[src/rtl/pattern_gen_pkg.sv]
// Shared types and helpers for the serial pattern generator.
package pattern_gen_pkg;

    localparam int PAT_W_DEF    = 8;
    localparam int REP_W_DEF    = 4;
    localparam int GAP_BITS_DEF = 2;

    // state | meaning
    // IDLE  | waiting for start_i
    // SHIFT | driving one pattern bit per cycle
    // GAP   | idle spacing between passes (optional build)
    // DONE  | one-cycle completion pulse
    typedef enum logic [1:0] {
        ST_IDLE  = 2'd0,
        ST_SHIFT = 2'd1,
        ST_GAP   = 2'd2,
        ST_DONE  = 2'd3
    } pg_state_e;

    // Requested lengths above the pattern register size send the whole register.
    function automatic int unsigned clamp_len(input int unsigned len, input int unsigned max_len);
        return (len > max_len) ? max_len : len;
    endfunction

endpackage

[src/rtl/pattern_bit_counter.sv]
// Loadable down-counter with a terminal-count flag. The count parks at TC
// instead of wrapping, so a stray decrement can never underflow it.
module pattern_bit_counter #(
    parameter int W  = 4,
    parameter int TC = 0
) (
    input  logic         clk,
    input  logic         rst,
    input  logic         load_i,
    input  logic [W-1:0] load_val_i,
    input  logic         dec_i,
    output logic [W-1:0] cnt_o,
    output logic         tc_o
);

    localparam logic [W-1:0] TC_V = W'(TC);

    logic [W-1:0] cnt_q;
    logic [W-1:0] cnt_d;

    // Next count: load wins over decrement; decrement stops at terminal value.
    always_comb begin
        cnt_d = cnt_q;
        if (load_i) begin
            cnt_d = load_val_i;
        end else if (dec_i && (cnt_q != TC_V)) begin
            cnt_d = cnt_q - W'(1);
        end
    end

    // Count register.
    always_ff @(posedge clk or negedge rst) begin
        if (!rst) begin
            cnt_q <= '0;
        end else begin
            cnt_q <= cnt_d;
        end
    end

    assign cnt_o = cnt_q;
    assign tc_o  = (cnt_q == TC_V);

endmodule

[src/rtl/pattern_stream_gen.sv]
// Serial pattern transmitter: sends pat[len-1..0] MSB-first, one bit per
// clock, repeated for the requested number of passes.
// Build option PATGEN_GAP_EN inserts GAP_BITS idle cycles between passes.
//
// state | meaning
// IDLE  | waiting for start_i; inputs latched on start
// SHIFT | out_o = pat[idx], idx counts down, reloads for further passes
// GAP   | idle spacing between passes (PATGEN_GAP_EN only)
// DONE  | done_o pulse for one cycle, then IDLE
module pattern_stream_gen
    import pattern_gen_pkg::*;
#(
    parameter int PAT_W = PAT_W_DEF,
    parameter int LEN_W = $clog2(PAT_W + 1),
    parameter int REP_W = REP_W_DEF
`ifdef PATGEN_GAP_EN
    ,
    parameter int GAP_BITS = GAP_BITS_DEF
`endif
) (
    input  logic             clk,
    input  logic             rst,
    input  logic             start_i,
    input  logic             abort_i,
    input  logic [PAT_W-1:0] pat_i,
    input  logic [LEN_W-1:0] len_i,
    input  logic [REP_W-1:0] rep_i,
    output logic             out_o,
    output logic             valid_o,
    output logic             busy_o,
    output logic             done_o
);

`ifdef PATGEN_GAP_EN
    localparam int GAP_W = (GAP_BITS < 2) ? 1 : $clog2(GAP_BITS);
`endif

    pg_state_e state_q, state_d;

    logic [PAT_W-1:0] pat_q, pat_d;
    logic [LEN_W-1:0] len_q, len_d;
    logic             out_q, out_d;
    logic             valid_q, busy_q, done_q;

    logic [LEN_W-1:0] len_eff;
    logic [REP_W-1:0] rep_eff;

    logic             idx_load, idx_dec, idx_tc;
    logic [LEN_W-1:0] idx_load_val, idx_cnt;
    logic             pass_load, pass_dec, pass_tc;
    logic [REP_W-1:0] pass_load_val, pass_cnt;
`ifdef PATGEN_GAP_EN
    logic             gap_load, gap_dec, gap_tc;
    logic [GAP_W-1:0] gap_load_val, gap_cnt;
`endif

    // Selects one pattern bit by index without a width-mismatched part select.
    function automatic logic bit_at(input logic [PAT_W-1:0] p, input logic [LEN_W-1:0] i);
        logic [PAT_W-1:0] s;
        s = p >> i;
        return s[0];
    endfunction

    assign len_eff = LEN_W'(clamp_len(int'(len_i), PAT_W));
    assign rep_eff = (rep_i == '0) ? REP_W'(1) : rep_i;

    pattern_bit_counter #(.W(LEN_W), .TC(0)) u_idx_cnt (
        .clk        (clk),
        .rst        (rst),
        .load_i     (idx_load),
        .load_val_i (idx_load_val),
        .dec_i      (idx_dec),
        .cnt_o      (idx_cnt),
        .tc_o       (idx_tc)
    );

    // Holds the passes still to send including the current one; parks at 1.
    pattern_bit_counter #(.W(REP_W), .TC(1)) u_pass_cnt (
        .clk        (clk),
        .rst        (rst),
        .load_i     (pass_load),
        .load_val_i (pass_load_val),
        .dec_i      (pass_dec),
        .cnt_o      (pass_cnt),
        .tc_o       (pass_tc)
    );

`ifdef PATGEN_GAP_EN
    pattern_bit_counter #(.W(GAP_W), .TC(0)) u_gap_cnt (
        .clk        (clk),
        .rst        (rst),
        .load_i     (gap_load),
        .load_val_i (gap_load_val),
        .dec_i      (gap_dec),
        .cnt_o      (gap_cnt),
        .tc_o       (gap_tc)
    );
`endif

    // Pass and gap counts are only consumed through their terminal flags.
    logic unused_cnt;
`ifdef PATGEN_GAP_EN
    assign unused_cnt = ^{pass_cnt, gap_cnt};
`else
    assign unused_cnt = ^pass_cnt;
`endif

    // Next-state, counter control and next serial bit.
    always_comb begin
        state_d       = state_q;
        pat_d         = pat_q;
        len_d         = len_q;
        out_d         = 1'b0;
        idx_load      = 1'b0;
        idx_load_val  = '0;
        idx_dec       = 1'b0;
        pass_load     = 1'b0;
        pass_load_val = '0;
        pass_dec      = 1'b0;
`ifdef PATGEN_GAP_EN
        gap_load      = 1'b0;
        gap_load_val  = '0;
        gap_dec       = 1'b0;
`endif

        case (state_q)
            ST_IDLE: begin
                if (start_i) begin
                    pat_d         = pat_i;
                    len_d         = len_eff;
                    pass_load     = 1'b1;
                    pass_load_val = rep_eff;
                    if (len_eff == '0) begin
                        state_d = ST_DONE;
                    end else begin
                        state_d      = ST_SHIFT;
                        idx_load     = 1'b1;
                        idx_load_val = len_eff - LEN_W'(1);
                        out_d        = bit_at(pat_i, len_eff - LEN_W'(1));
                    end
                end
            end

            ST_SHIFT: begin
                if (!idx_tc) begin
                    idx_dec = 1'b1;
                    out_d   = bit_at(pat_q, idx_cnt - LEN_W'(1));
                end else if (!pass_tc) begin
`ifdef PATGEN_GAP_EN
                    if (GAP_BITS > 0) begin
                        state_d      = ST_GAP;
                        gap_load     = 1'b1;
                        gap_load_val = GAP_W'(GAP_BITS - 1);
                    end else begin
                        idx_load     = 1'b1;
                        idx_load_val = len_q - LEN_W'(1);
                        pass_dec     = 1'b1;
                        out_d        = bit_at(pat_q, len_q - LEN_W'(1));
                    end
`else
                    // Seamless restart: next cycle carries the MSB again.
                    idx_load     = 1'b1;
                    idx_load_val = len_q - LEN_W'(1);
                    pass_dec     = 1'b1;
                    out_d        = bit_at(pat_q, len_q - LEN_W'(1));
`endif
                end else begin
                    state_d = ST_DONE;
                end
            end

            ST_GAP: begin
`ifdef PATGEN_GAP_EN
                if (gap_tc) begin
                    state_d      = ST_SHIFT;
                    idx_load     = 1'b1;
                    idx_load_val = len_q - LEN_W'(1);
                    pass_dec     = 1'b1;
                    out_d        = bit_at(pat_q, len_q - LEN_W'(1));
                end else begin
                    gap_dec = 1'b1;
                end
`else
                state_d = ST_IDLE;
`endif
            end

            ST_DONE: begin
                state_d = ST_IDLE;
            end

            default: begin
                state_d = ST_IDLE;
            end
        endcase

        // Abort beats bit advance and any start request once a run is active.
        if (abort_i && (state_q != ST_IDLE)) begin
            state_d   = ST_IDLE;
            out_d     = 1'b0;
            idx_load  = 1'b0;
            idx_dec   = 1'b0;
            pass_load = 1'b0;
            pass_dec  = 1'b0;
`ifdef PATGEN_GAP_EN
            gap_load  = 1'b0;
            gap_dec   = 1'b0;
`endif
        end
    end

    // State, latched request and registered outputs derived from the next state.
    always_ff @(posedge clk or negedge rst) begin
        if (!rst) begin
            state_q <= ST_IDLE;
            pat_q   <= '0;
            len_q   <= '0;
            out_q   <= 1'b0;
            valid_q <= 1'b0;
            busy_q  <= 1'b0;
            done_q  <= 1'b0;
        end else begin
            state_q <= state_d;
            pat_q   <= pat_d;
            len_q   <= len_d;
            out_q   <= (state_d == ST_SHIFT) ? out_d : 1'b0;
            valid_q <= (state_d == ST_SHIFT);
            busy_q  <= (state_d != ST_IDLE);
            done_q  <= (state_d == ST_DONE);
        end
    end

    assign out_o   = out_q;
    assign valid_o = valid_q;
    assign busy_o  = busy_q;
    assign done_o  = done_q;

endmodule

[config.mk]
export PLATFORM = asap7
export DESIGN_NAME = pattern_stream_gen
export DESIGN_NICKNAME = d
export VERILOG_FILES = /design/src/rtl/pattern_gen_pkg.sv /design/src/rtl/pattern_bit_counter.sv /design/src/rtl/pattern_stream_gen.sv
export SDC_FILE = /design/constraint.sdc
export NUM_CORES = 1
export LEC_CHECK = 0
export ABC_AREA = 1
export BUFFER_PORTS_ARGS = -buffer_cell BUFx2_ASAP7_75t_R
export CAP_MARGIN = 0
export CORE_MARGIN = 1
export CORE_UTILIZATION = 60
export CORNER = WC
export CTS_CLUSTER_SIZE = 30
export DETAILED_ROUTE_END_ITERATION = 8
export PLACE_DENSITY = 0.83
export SYNTH_ARGS = -nofsm -noshare
export SYNTH_HDL_FRONTEND = slang
export SYNTH_SLANG_ARGS = --single-unit
[constraint.sdc]
# times in ps, capacitances in fF
create_clock -name clk -period 550 [get_ports clk]
set_input_delay 0 -clock clk [delete_from_list [all_inputs] [get_ports clk]]
set_output_delay 0 -clock clk [all_outputs]
set_load 5 [all_outputs]
-- Word-level counts from Yosys, hierarchy flattened
Index checks and enable logic that the tools add are counted.
- output and inout bits: 4
- logic and storage cells: 78
- bits of input ports: 20
- register bits after elaboration: 26
- $lt $le $gt $ge: 1
- reduce and logical (&&, ||, !) cells: 14
- $add $sub $neg: 4
- mux-type cells: 40
- shifts and indexed selects: 3
- eq/ne operators: 7
- operators by type and width (operator ; count):
    $mux W4 ; 12
    $shr A8 B4 Y1 ; 3
    $mux W1 ; 19
    $sub A4 B1 Y4 const B ; 4
    $logic_not A4 Y1 ; 3
    $mux W2 ; 5
    $pmux W4 S2 ; 1
    $reduce_bool A2 Y1 ; 4
    $eq A2 B2 Y1 const B ; 3
    $pmux W2 S3 ; 1
    $eq A2 B1 Y1 const B ; 2
    $eq A4 B1 Y1 const B ; 1
    $gt A4 B4 Y1 const B ; 1
    $ne A4 B1 Y1 const B ; 1
    $pmux W1 S2 ; 2
    $reduce_bool A4 Y1 ; 1
    $logic_and A1 B1 Y1 ; 3
    $logic_not A2 Y1 ; 1
    $reduce_and A2 Y1 ; 1
    $reduce_or A2 Y1 ; 1

-- Longest topological paths before layout
Gate-level depths: netlist of the first run.
- depth in word-level cells: 9
- gate-level depth with buffers: 9
- gate-level depth less buffers: 9

-- Modules after synthesis
Synthesis of the first run repeated with hierarchy kept, for this count alone.
- cells, all modules: 250
- area total of the unflattened synthesis: 31.143 um^2
- modules (own cells, without submodules) (module ; times used ; cells an instance ; area each (um^2) ; seq. area each (um^2)):
    pattern_stream_gen ; 1 ; 171 ; 20.529 ; 6.065
    pattern_bit_counter (u_pass_cnt) ; 1 ; 41 ; 5.832 ; 1.516
    pattern_bit_counter (u_idx_cnt) ; 1 ; 38 ; 4.782 ; 1.516

-- Worst setup path before layout of the first run
No wires, ideal clock.
- kind: register to register
- start: reg done_o (netlist name)
- end: reg u_idx_cnt.cnt_q[2] (netlist: u_idx_cnt.cnt_o[2])
- slack: 147.5 ps
- path buffers: 0
- data arrival time: 366.4 ps
- period minus slack after synthesis: 402.5 ps
- cell stages (with the launch flop): 9
- required time: 513.9 ps
- setup time: 36.1 ps
- cells stage by stage: DFFASRHQNx1 > INVx2 > NOR2x1 > NAND3x1 > NOR2x1 > OAI21x1 > NAND2x2 > AND2x2 > AOI21x1
- RTL lines (element ; RTL line ; text):
    end signal: assignment ; pattern_bit_counter.sv:36 ; cnt_q <= cnt_d;
    end: declaration ; pattern_bit_counter.sv:18 ; logic [W-1:0] cnt_q;

-- Final worst setup path of the first run
- start: reg u_idx_cnt.cnt_q[0] (netlist: u_idx_cnt.cnt_o[0])
- end: reg u_pass_cnt.cnt_q[3] (netlist: u_pass_cnt.cnt_o[3])
- cells in the longest elaborated chain, start to end: 6
- RTL lines (element ; RTL line ; text):
    $logic_not A4 Y1 ; pattern_bit_counter.sv:41 ; assign tc_o = (cnt_q == TC_V);
    $mux W1 ; pattern_stream_gen.sv:145 ; if (!idx_tc) begin
    $mux W1 ; pattern_stream_gen.sv:126 ; case (state_q)
    $mux W1 ; pattern_stream_gen.sv:198 ; if (abort_i && (state_q != ST_IDLE)) begin
    $logic_and A1 B1 Y1 ; pattern_bit_counter.sv:26 ; end else if (dec_i && (cnt_q != TC_V)) begin
    $reduce_bool A2 Y1 (no source line) ; -- ;
    end signal: assignment ; pattern_bit_counter.sv:36 ;
    end: declaration ; pattern_bit_counter.sv:18 ;
Every way passes these cells.
A chain may end at the register's enable or synchronous reset.

==> metrics.md, run 1 <==
| Metric | Value |
|---|---|
| Hold wc startpoint | pat_i[4] |
| Syn avg cell area | 0.1254 µm² |
| Number of warning messages in the yosys log | 1 |
| Clock Skews | 6.908 ps |
| Synthesis-stage register bit count | 24 |
| Category of the most critical setup path | reg2reg |
| Power Internal | 0.0001149 W |
| Worst Setup Start Kind | flip-flop |
| Syn Std Cell Area | about 28 µm² |
| Slowest cell on the critical path | DFFASRHQNx1 |
| Sequential cell fraction of total power | between 30% and 40% |
| Post-route ant nets | 0 |
| Leakage power summed over all cells | between 300 and 400 nW |
| Final critical delay including setup and external delays | 457.0 ps |
| Aggregate global-route resource usage | 8.624% |
| Critical register-to-register path startpoint | u_idx_cnt.cnt_o[0] |
| Initial cell density of the core | between 60% and 70% |
| Buffer type at the clock tree root | BUFx2 |
| Length in cells of the worst reg-to-reg path | 9 |
| Number of top-level pins | 24 |
| Violation count after the first detailed-route iteration | 26 |
| Worst hold path depth | 4 |
| Sequential standard cell area | ~9 µm² |
| Post-detail-place hpwl | roughly 380 µm |
| Synthesized instance count | between 200 and 250 |
| Max Transition Viols Final | 0 |
| Number of global-route vias before repair | 1986 |
| CP peak stage delay | 145 ps |
| TritonCTS clock tree | built |
| Worst Hold Slack | 2.320 ps |
| Routed vias/inst | 6.061 |
| Number of max-cap violations | 0 |
| CTS sink count | 24 |
| Share of layout cells above drive strength 1 | between 30% and 40% |
| Core footprint | about 44 µm² |
| Number of placement rows | 24 |
| Crit path required time | 597 ps |
| First drt pass iteration count | 2 |
| Post-layout nets | approximately 320 |
| Routability Congestion | 0.5107 |
| CTS max path bufs | 2 |
| Count of endpoints failing setup in the final report | 0 |
| Cell repeated most along the worst path | NAND2x2 |
| CTS clock-pin slew for the worst setup and hold paths | 60 ps |
| Final setup TNS | 0 ps |
| Final routed wirelength across all metal layers | 513 µm |
| Via count | 2091 |
| Status | finished clean |
| Hold Violations, Final | 0 |
| Final antenna diode count | 0 |
| Total global routing overflow | 0 |
| Commonest cells after routing, fill and taps aside | BUFx2, NOR2x1, INVx1 |
| IR Drop Worst-Case VDD | ~1.4 mV |
| Pin count of the biggest net entering global routing | 28 |
| Total power divided by cell area | 6290 nW/µm² |
| Sequential cell area fraction in the yosys report | 32.82% |
| Kind of path behind the tightest hold check | in2reg |
| Arrival time of the worst setup path | 504 ps |
| Global-route wire length before repair | 860 µm |
| Vertical extent of the die | 8.796 µm |
| Switching power total | 0.00009765 W |
| Switching share of total power | a little under half |
| Endpoint kind of the worst setup timing path | flip-flop |
| Commonest non-fill, non-tap cell in the layout | BUFx2 |
| Remaining DRCs | 0 |
| Layout overhead on the synthesized area | 22.09% |
| Area of the die | 77.37 µm² |
| Launch point of the worst path | u_idx_cnt.cnt_o[0] |
| Total clock buffers created by CTS | 3 |
| Number of levels the H-tree was split into | 1 |
| Transition at the pin with the smallest max-transition slack | 193.2 ps |
| Area taken by multi-input logic gates | 16.42 µm² |
| Number of I/O port buffers | 23 |
| Setup repair after global routing missed its margin | false |
| Die width | 8.796 µm |
| Maximum operating frequency | 2.188 GHz |
| Critical-path cell list | AND2x4 > NAND3x2 > NOR2x2 > NAND2x2 > NAND2x2 > INVx2 > AOI22x1 > BUFx2 > NAND2x1 |
| Filler Cell Count | approximately 240 |
| Post-route clock period utilization | 83.09% |
| Count of different cell masters after synthesis | 28 |
| Max FO, Critical Path | 7 |
| Proportion of power drawn by combinational gates | between 50% and 60% |
| Per-cell routed wire length | 1.487 µm |
| Clock group share of total power | 7.5% |
| Latest clock arrival within the worst-skew pair | 72 ps |
| Relative slew slack | roughly 40% |
## registers in the layout, indices dropped and copies added, names as in the netlist
name / count
done_o: 1
out_o: 1
u_pass_cnt.cnt_o: 4
len_q: 4
busy_o: 1
u_idx_cnt.cnt_o: 4
pat_q: 8
valid_o: 1
## synthesized netlist by cell type
| library cell | n | area share, % |
|---|---|---|
| BUFx2 | 3 | 0.79 |
| BUFx3 | 1 | 0.32 |
| AOI21x1 | 9 | 3.8 |
| OAI22x1 | 4 | 2.1 |
| AND2x2 | 7 | 2.2 |
| INVx3 | 1 | 0.26 |
| NOR2x2 | 1 | 0.53 |
| AOI22x1 | 1 | 0.53 |
| OAI21x1 | 12 | 5.0 |
| AND2x4 | 1 | 0.53 |
| OR3x1 | 2 | 0.63 |
| INVx2 | 2 | 0.42 |
| TIEHIx1 | 1 | 0.16 |
| NAND3x2 | 2 | 2.1 |
| DFFASRHQNx1 | 24 | 33 |
| AO21x1 | 23 | 7.3 |
| AND3x1 | 4 | 1.3 |
| NAND3x1 | 3 | 1.7 |
| NAND2x2 | 5 | 2.6 |
| AOI211x1 | 1 | 0.63 |
| OA21x2 | 5 | 1.8 |
| BUFx4f | 3 | 1.3 |
| NOR2x1 | 42 | 13 |
| NAND2x1 | 27 | 8.5 |
| NOR3x1 | 3 | 1.7 |
| INVx1 | 28 | 4.4 |
| XOR2x2 | 5 | 2.9 |
| INVx4 | 1 | 0.32 |
## power groups by stage
stage                     clock network, W  registers (W)  logic [W]
after CTS                        0.0000160      0.0000713   0.000125
after detailed placement                 0      0.0000725   0.000121
after global routing             0.0000168      0.0000728   0.000131
final                            0.0000159      0.0000715   0.000125
after global placement                   0      0.0000723   0.000120
after floorplan                          0      0.0000667   0.000115
## worst paths after layout
check	to	slack [ps]
max	u_pass_cnt.cnt_o[3]	93
min	pat_q[4]	2
max reg2reg	u_pass_cnt.cnt_o[3]	93
min reg2reg	u_pass_cnt.cnt_o[2]	90
max in group asynchronous	pat_q[0]	495
min in group asynchronous	u_pass_cnt.cnt_o[0]	12
## through the flow
step / instance area [µm²] / std cells / utilization (%) / total power (W) / setup slack, ps
finish: 33.84 / 345 / 77.37 / 0.0002129 / 93.01
global route: 33.84 / 345 / 77.37 / 0.0002210 / 70.58
CTS: 33.77 / 344 / 77.20 / 0.0002121 / 94.95
detailed placement: 31.29 / 310 / 71.53 / 0.0001933 / 125.2
global placement: 31.29 / 310 / 71.53 / 0.0001922 / 126.6
floorplan: 28.72 / 244 / - / 0.0001822 / 147.5
## worst max-delay path, delay by kind of cell (launching register included)
family	cells	cell delay, ps
flip-flops	1	145
AND/OR/NAND/NOR	6	202
AO/OA/AOI/OAI	1	18
buffers and inverters	2	64
## cells by family (layout without fill, tap and decap cells)
group           count (synthesis)  count (layout)  synth area share, %
xor+xnor                        5               5                2.893
simple gates                   97              97                35.14
compound gates                 55              55                21.20
other cells                     1              24               0.1578
buf+inv                        39              92                7.785
flops                          24              24                32.82
## cell type report
class	count	share of cell area [%]
tie	24	3.102
multi-input combinational	157	48.51
clock buffer	3	0.6463
sequential	24	26.88
timing repair buffer	57	12.28
inverter	32	4.438
tap	48	4.136
## layer usage
metal / GRT usage [%] / routed length, µm / up-vias
M1: - / - / 824
M2: 18.46 / 184 / 1124
M3: 18.59 / 266 / 125
M4: 1.930 / 45 / 18
M5: 2.694 / 16 / 0
M6: 0 / 0 / 0
M7: 0 / 0 / -
## repair_timing
action | in CTS | in global routing
setup buffers | 0 | 0
endpoints found under the hold margin | 42 | 1
hold buffers | 31 | 1
resized for setup | 0 | 0
(Power assumes the default switching activity.)
==> run 2, diff against run 1 <==
- CORE_UTILIZATION: 60 -> 59
- PLACE_DENSITY: 0.83 -> 0.82
- clock period: 550 -> 470 ps (I/O delays scaled with it)
==> metrics.md, run 2 (synthesis results as in run 1) <==
| Metric | Value |
|---|---|
| Placement-stage worst setup slack | 69.66 ps (was 125.2 ps) |
| Max FO, Critical Path | 5 (was 7) |
| Post-layout nets | 334 (was 319) |
| Sequential cell fraction of total power | 30.1% (was 33.6%) |
| Violation count after the first detailed-route iteration | 34 (was 26) |
| R2r endpoint | u_pass_cnt.cnt_o[3] (unchanged) |
| Initial cell density of the core | 60.35% (was 63.37%) |
| Latest clock arrival within the worst-skew pair | 76 ps (was 72 ps) |
| Kind of path behind the tightest hold check | in2reg (unchanged) |
| Number of levels the H-tree was split into | 1 (unchanged) |
| Leakage power summed over all cells | 318.6 nW (was 300.9 nW) |
| Via count | 2147 (was 2091) |
| Final critical delay including setup and external delays | 413.5 ps (was 457.0 ps) |
| Final routed wirelength across all metal layers | 538 µm (was 513 µm) |
| Length in cells of the worst reg-to-reg path | 10 (was 9) |
| Maximum operating frequency | 2.418 GHz (was 2.188 GHz) |
| Number of placement rows | 25 (was 24) |
| Power Internal | 0.0001419 W (was 0.0001149 W) |
| Layout overhead on the synthesized area | 26.56% (was 22.09%) |
| Post-route ant nets | 0 (unchanged) |
| CTS clock-pin slew for the worst setup and hold paths | 70 ps (was 60 ps) |
| Commonest cells after routing, fill and taps aside | BUFx2, NOR2x1, INVx1 (unchanged) |
| Number of max-cap violations | 0 (unchanged) |
| Core footprint | 45.93 µm² (was 43.74 µm²) |
| CTS max path bufs | 2 (unchanged) |
| Proportion of power drawn by combinational gates | 61.8% (was 58.9%) |
| Total global routing overflow | 0 (unchanged) |
| Global-route wire length before repair | 922 µm (was 860 µm) |
| Clock group share of total power | 8.1% (was 7.5%) |
| Commonest non-fill, non-tap cell in the layout | BUFx2 (unchanged) |
| Flip-flop count of the largest register, all copies and words added | 8 (unchanged) |
| CP peak stage delay | 102 ps (was 145 ps) |
| Critical register-to-register path startpoint | u_pass_cnt.cnt_o[3] (was u_idx_cnt.cnt_o[0]) |
| Cell repeated most along the worst path | NAND2x2 (unchanged) |
| Status | finished clean (unchanged) |
| Final setup TNS | 0 ps (unchanged) |
| Post_cts resized | 0 (unchanged) |
| Vertical extent of the die | 8.853 µm (was 8.796 µm) |
| Minimum setup slack among reg-to-reg paths | 56 ps (was 93 ps) |
| Endpoint kind of the worst setup timing path | flip-flop (unchanged) |
| Pin count of the biggest net entering global routing | 28 (unchanged) |
| Category of the most critical setup path | reg2reg (unchanged) |
| Critical-path cell list | INVx1 > NOR2x1 > AND2x2 > NOR2x2 > NAND2x2 > NAND2x2 > INVx2 > AOI22x1 > BUFx2 > NAND2x1 (was AND2x4 > NAND3x2 > NOR2x2 > NAND2x2 > NAND2x2 > INVx2 > AOI22x1 > BUFx2 > NAND2x1) |
| Share of layout cells above drive strength 1 | 33.87% (was 30.30%) |
| Total power divided by cell area | 7457 nW/µm² (was 6290 nW/µm²) |
| Arrival time of the worst setup path | 472 ps (was 504 ps) |
| Number of I/O port buffers | 23 (unchanged) |
| TritonCTS clock tree | built (unchanged) |
| Remaining DRCs | 0 (unchanged) |
| Final antenna diode count | 0 (unchanged) |
| Register name with the most flops | pat_q (unchanged) |
| CTS sink count | 24 (unchanged) |
| Crit path required time | 529 ps (was 597 ps) |
| Routability Congestion | 0.5251 (was 0.5107) |
| Post-CTS setup-driven buffer insertion count | 0 (unchanged) |
| Total clock buffers created by CTS | 3 (unchanged) |
| Aggregate global-route resource usage | 9.296% (was 8.624%) |
| Slowest cell on the critical path | DFFASRHQNx1 (unchanged) |
| Number of top-level pins | 24 (unchanged) |
| Per-cell routed wire length | 1.482 µm (was 1.487 µm) |
| Count of endpoints failing setup in the final report | 0 (unchanged) |
| Transition at the pin with the smallest max-transition slack | 163.6 ps (was 193.2 ps) |
| Max Transition Viols Final | 0 (unchanged) |
| IR Drop Worst-Case VDD | 1.707 mV (was 1.364 mV) |
| Number of global-route vias before repair | 2150 (was 1986) |
| Worst hold path depth | 5 (was 4) |
| Area of the die | 78.38 µm² (was 77.37 µm²) |
| Routed vias/inst | 5.915 (was 6.061) |
| First drt pass iteration count | 2 (unchanged) |
| Worst Hold End | len_q[1] (was pat_q[4]) |
| Post-detail-place hpwl | 382.3 µm (was 381 µm) |
| Buffer type at the clock tree root | BUFx2 (unchanged) |
| Hold wc startpoint | len_i[1] (was pat_i[4]) |
| Die width | 8.853 µm (was 8.796 µm) |
| Setup repair after global routing missed its margin | false (unchanged) |
| Relative slew slack | 48.88% (was 39.62%) |
| Post-route clock period utilization | 87.99% (was 83.09%) |
| Hold Violations, Final | 0 (unchanged) |
| Switching share of total power | 45.63% (was 45.88%) |
| Worst Setup Start Kind | flip-flop (unchanged) |
| Number of hold-repair buffers added at the cts stage | 43 (was 31) |
| Clock Skews | 8.792 ps (was 6.908 ps) |
| Switching power total | 0.0001194 W (was 0.00009765 W) |
| Post-layout worst setup margin | 56.45 ps (was 93.01 ps) |
[run 2: how the worst max path moves through the flow]
stage,start,end,slack (ps),cells past startpoint
after global routing,u_pass_cnt.cnt_o[3],u_pass_cnt.cnt_o[3],38,10
after CTS,u_pass_cnt.cnt_o[3],u_pass_cnt.cnt_o[3],61,10
after global placement,done_o,u_idx_cnt.cnt_o[2],79,7
final,u_pass_cnt.cnt_o[3],u_pass_cnt.cnt_o[3],56,10
after floorplan,done_o,u_idx_cnt.cnt_o[2],67,8
after detailed placement,done_o,u_idx_cnt.cnt_o[2],70,7
[run 2: through the flow]
step | total power [W] | hold slack [ps] | cells | utilization [%] | area [µm²]
after floorplan | 0.0002131 | -28.25 | 244 | - | 28.72
after global placement | 0.0002278 | 36.27 | 315 | 68.76 | 31.58
after detailed placement | 0.0002291 | 37.06 | 315 | 68.76 | 31.58
after CTS | 0.0002595 | 0.1736 | 362 | 76.22 | 35.01
after global routing | 0.0002713 | 1.038 | 363 | 76.38 | 35.08
final | 0.0002616 | 2.266 | 363 | 76.38 | 35.08
[run 2: area by class of cell]
class / instances / area (µm²)
clock buffer: 3 / 0.2187
clock inverter: 1 / 0.07290
fill: 235 / 10.85
inverter: 32 / 1.502
multi-input combinational: 157 / 16.42
sequential: 24 / 9.098
tap: 50 / 1.458
tie: 24 / 1.050
timing repair buffer: 72 / 5.263
[run 2: layer usage]
layer / share of wire (%) / GRT usage, % / wire length, µm
M7: 0 / 0 / 0
M6: 0 / 0 / 0
M5: 2.6 / 2.679 / 14
M4: 8.7 / 1.704 / 47
M3: 55 / 21.10 / 298
M2: 33 / 19.04 / 178
[run 2: power by group through the flow]
stage | Combinational (W) | Clock, W | Sequential, W
global placement | 0.000148 | 0 | 0.0000796
floorplan | 0.000135 | 0 | 0.0000780
CTS | 0.000160 | 0.0000214 | 0.0000786
finish | 0.000162 | 0.0000213 | 0.0000787
detailed placement | 0.000149 | 0 | 0.0000800
global route | 0.000169 | 0.0000225 | 0.0000800
[run 2: critical path, delay by kind of cell, from the launching register on]
family / cells / cell delay, ps
buf+inv: 3 / 93
simple gates: 6 / 181
compound gates: 1 / 18
flops: 1 / 102
==> run 3, diff against run 2 <==
- CORE_UTILIZATION: 59 -> 55
- PLACE_DENSITY: 0.82 -> 0.77
- TNS_END_PERCENT: unset -> 20
==> metrics.md, run 3 (synthesis results as in run 1) <==
| Metric | Value |
|---|---|
| Status | finished clean (unchanged) |
| Arrival time of the worst setup path | 476 ps (was 472 ps) |
| Post-CTS setup-driven buffer insertion count | 0 (unchanged) |
| M2 track demand over resource in global routing | 18.26% (was 19.04%) |
| Via count | 2104 (was 2147) |
| Pin count of the biggest net entering global routing | 25 (was 28) |
| Number of gates on the worst path with buffers counted | 9 (was 10) |
| Transition at the pin with the smallest max-transition slack | 161.4 ps (was 163.6 ps) |
| Crit path buf inv count | 2 (was 3) |
| Total global routing overflow | 0 (unchanged) |
| Crit path required time | 517 ps (was 529 ps) |
| Number of levels the H-tree was split into | 1 (unchanged) |
| Area of the die | 82.77 µm² (was 78.38 µm²) |
| Share of layout cells above drive strength 1 | 32.79% (was 33.87%) |
| Aggregate global-route resource usage | 8.273% (was 9.296%) |
| Core footprint | 47.39 µm² (was 45.93 µm²) |
| Fraction of M4 tracks used by global routing | 1.694% (was 1.704%) |
| R2r endpoint | u_pass_cnt.cnt_o[3] (unchanged) |
| Final antenna diode count | 0 (unchanged) |
| Buffer type at the clock tree root | BUFx2 (unchanged) |
| Per-cell routed wire length | 1.383 µm (was 1.482 µm) |
| Number of top-level pins | 24 (unchanged) |
| Total power divided by cell area | 7528 nW/µm² (was 7457 nW/µm²) |
| Final routed wirelength across all metal layers | 495 µm (was 538 µm) |
| Number of global-route vias before repair | 1990 (was 2150) |
| Most crowded layer after global routing | M2 (was M3) |
| Initial cell density of the core | 58.49% (was 60.35%) |
| TritonCTS clock tree | built (unchanged) |
| Critical-path cell list | AND2x4 > NAND3x2 > NOR2x2 > NAND2x2 > NAND2x2 > INVx2 > AOI22x1 > BUFx2 > NAND2x1 (was INVx1 > NOR2x1 > AND2x2 > NOR2x2 > NAND2x2 > NAND2x2 > INVx2 > AOI22x1 > BUFx2 > NAND2x1) |
| Commonest cells after routing, fill and taps aside | BUFx2, NOR2x1, INVx1 (unchanged) |
| Routed vias/inst | 5.877 (was 5.915) |
| Post-layout worst setup margin | 40.51 ps (was 56.45 ps) |
| Endpoint kind of the worst setup timing path | flip-flop (unchanged) |
| Area taken by multi-input logic gates | 16.42 µm² (unchanged) |
| M3 Resource Use GR | 17.58% (was 21.10%) |
| Kind of path behind the tightest hold check | in2reg (unchanged) |
| Placement-stage worst setup slack | 64.14 ps (was 69.66 ps) |
| Length in cells of the worst reg-to-reg path | 9 (was 10) |
| Number of hold-repair buffers added at the cts stage | 37 (was 43) |
| Sequential standard cell area | 9.098 µm² (unchanged) |
| Post-detail-place hpwl | 385.8 µm (was 382.3 µm) |
| First drt pass iteration count | 2 (unchanged) |
| Filler Cell Count | 257 (was 235) |
| Minimum setup slack among reg-to-reg paths | 41 ps (was 56 ps) |
| Latest clock arrival within the worst-skew pair | 74 ps (was 76 ps) |
| Cell repeated most along the worst path | NAND2x2 (unchanged) |
| Violation count after the first detailed-route iteration | 20 (was 34) |
| Critical register-to-register path startpoint | u_idx_cnt.cnt_o[0] (was u_pass_cnt.cnt_o[3]) |
| Register name with the most flops | pat_q (unchanged) |
| Clock Skews | 8.628 ps (was 8.792 ps) |
| IR Drop Worst-Case VDD | 1.814 mV (was 1.707 mV) |
| Hold Violations, Final | 0 (unchanged) |
| Layout overhead on the synthesized area | 25.56% (was 26.56%) |
| Slowest cell on the critical path | DFFASRHQNx1 (unchanged) |
| Post-route clock period utilization | 91.38% (was 87.99%) |
| Worst Setup Start Kind | flip-flop (unchanged) |
| Final setup TNS | 0 ps (unchanged) |
| Post_cts resized | 0 (unchanged) |
| Category of the most critical setup path | reg2reg (unchanged) |
| Total clock buffers created by CTS | 3 (unchanged) |
| Number of placement rows | 25 (unchanged) |
| Global-route wire length before repair | 861 µm (was 922 µm) |
| Final critical delay including setup and external delays | 429.5 ps (was 413.5 ps) |
| Launch point of the worst path | u_idx_cnt.cnt_o[0] (was u_pass_cnt.cnt_o[3]) |
| Die width | 9.098 µm (was 8.853 µm) |
| Flip-flop count of the largest register, all copies and words added | 8 (unchanged) |
| Count of endpoints failing setup in the final report | 0 (unchanged) |
| Maximum operating frequency | 2.328 GHz (was 2.418 GHz) |
| Cell family with the largest share of critical-path delay | simple AND/OR/NAND/NOR gates (unchanged) |
| Number of I/O port buffers | 23 (unchanged) |
| Number of max-cap violations | 0 (unchanged) |
| Max Transition Viols Final | 0 (unchanged) |
| Capture point of the critical path | u_pass_cnt.cnt_o[3] (unchanged) |
| CP peak stage delay | 128 ps (was 102 ps) |
| Vertical extent of the die | 9.098 µm (was 8.853 µm) |
| CTS sink count | 24 (unchanged) |
| Post-route ant nets | 0 (unchanged) |
| Leakage power summed over all cells | 314.9 nW (was 318.6 nW) |
| Relative slew slack | 49.55% (was 48.88%) |
| CTS clock-pin slew for the worst setup and hold paths | 66 ps (was 70 ps) |
| Routability Congestion | 0.5114 (was 0.5251) |
| Max FO, Critical Path | 5 (unchanged) |
| CTS max path bufs | 2 (unchanged) |
| Commonest non-fill, non-tap cell in the layout | BUFx2 (unchanged) |
| Setup repair after global routing missed its margin | false (unchanged) |
| Remaining DRCs | 0 (unchanged) |
| Post-layout nets | 329 (was 334) |
run 3: cell count changes in the layout (fill, tap and decap cells not counted):
cell   previous run  this run
INVx3             2         1
BUFx2            74        70
BUFx8             0         1
BUFx3             1         0
run 3: worst min path at each step:
stage / from / endpoint / slack (ps) / cells after the start
3_3_place_gp: rep_i[3] / u_pass_cnt.cnt_o[3] / 36 / 3
6_report: len_i[3] / len_q[1] / 0.9 / 4
4_1_cts: pat_i[3] / pat_q[3] / 0.6 / 4
5_1_grt: len_i[3] / len_q[1] / 2 / 4
2_1_floorplan: rst / busy_o / -28 / 0
3_5_place_dp: rep_i[3] / u_pass_cnt.cnt_o[3] / 36 / 3
run 3: routing by layer:
| metal | wire (µm) | vias to the layer above | part of all wire [%] |
|---|---|---|---|
| M6 | 0 | 0 | 0 |
| M1 | - | 846 | - |
| M4 | 35 | 18 | 7.1 |
| M2 | 192 | 1141 | 39 |
| M3 | 247 | 99 | 50 |
| M7 | 0 | - | 0 |
| M5 | 20 | 0 | 4.0 |
run 3: cell type report:
cell class | instances | area share (%)
multi-input cells | 157 | 47.17
flip-flops and latches | 24 | 26.14
repair buffers | 67 | 14.03
inverters | 32 | 4.315
well taps | 50 | 4.189
tie cells | 24 | 3.016
clock buffers | 4 | 1.131
run 3: power by group:
part	leakage [nW]	total [W]	internal, W	switching, W
Sequential	55.2	0.0000794	0.0000632	0.0000162
Combinational	254	0.000157	0.0000711	0.0000861
Clock	6.13	0.0000251	0.0000108	0.0000143
run 3: tightest hold or removal path, delay by kind of cell:
family          cells  cell delay (ps)
buf+inv             2               53
compound gates      1               31
simple gates        1               26
run 3: metrics by stage:
stage                     instances  hold slack, ps  instance area, µm²  power [W]  utilization [%]
final                           358          0.8670               34.80  0.0002620            73.45
after CTS                       357          0.6062               34.73  0.0002618            73.29
after detailed placement        316           35.87               31.64  0.0002295            66.77
after global routing            358           2.127               34.80  0.0002716            73.45
after floorplan                 244          -28.25               28.72  0.0002131                -
after global placement          316           35.90               31.64  0.0002285            66.77
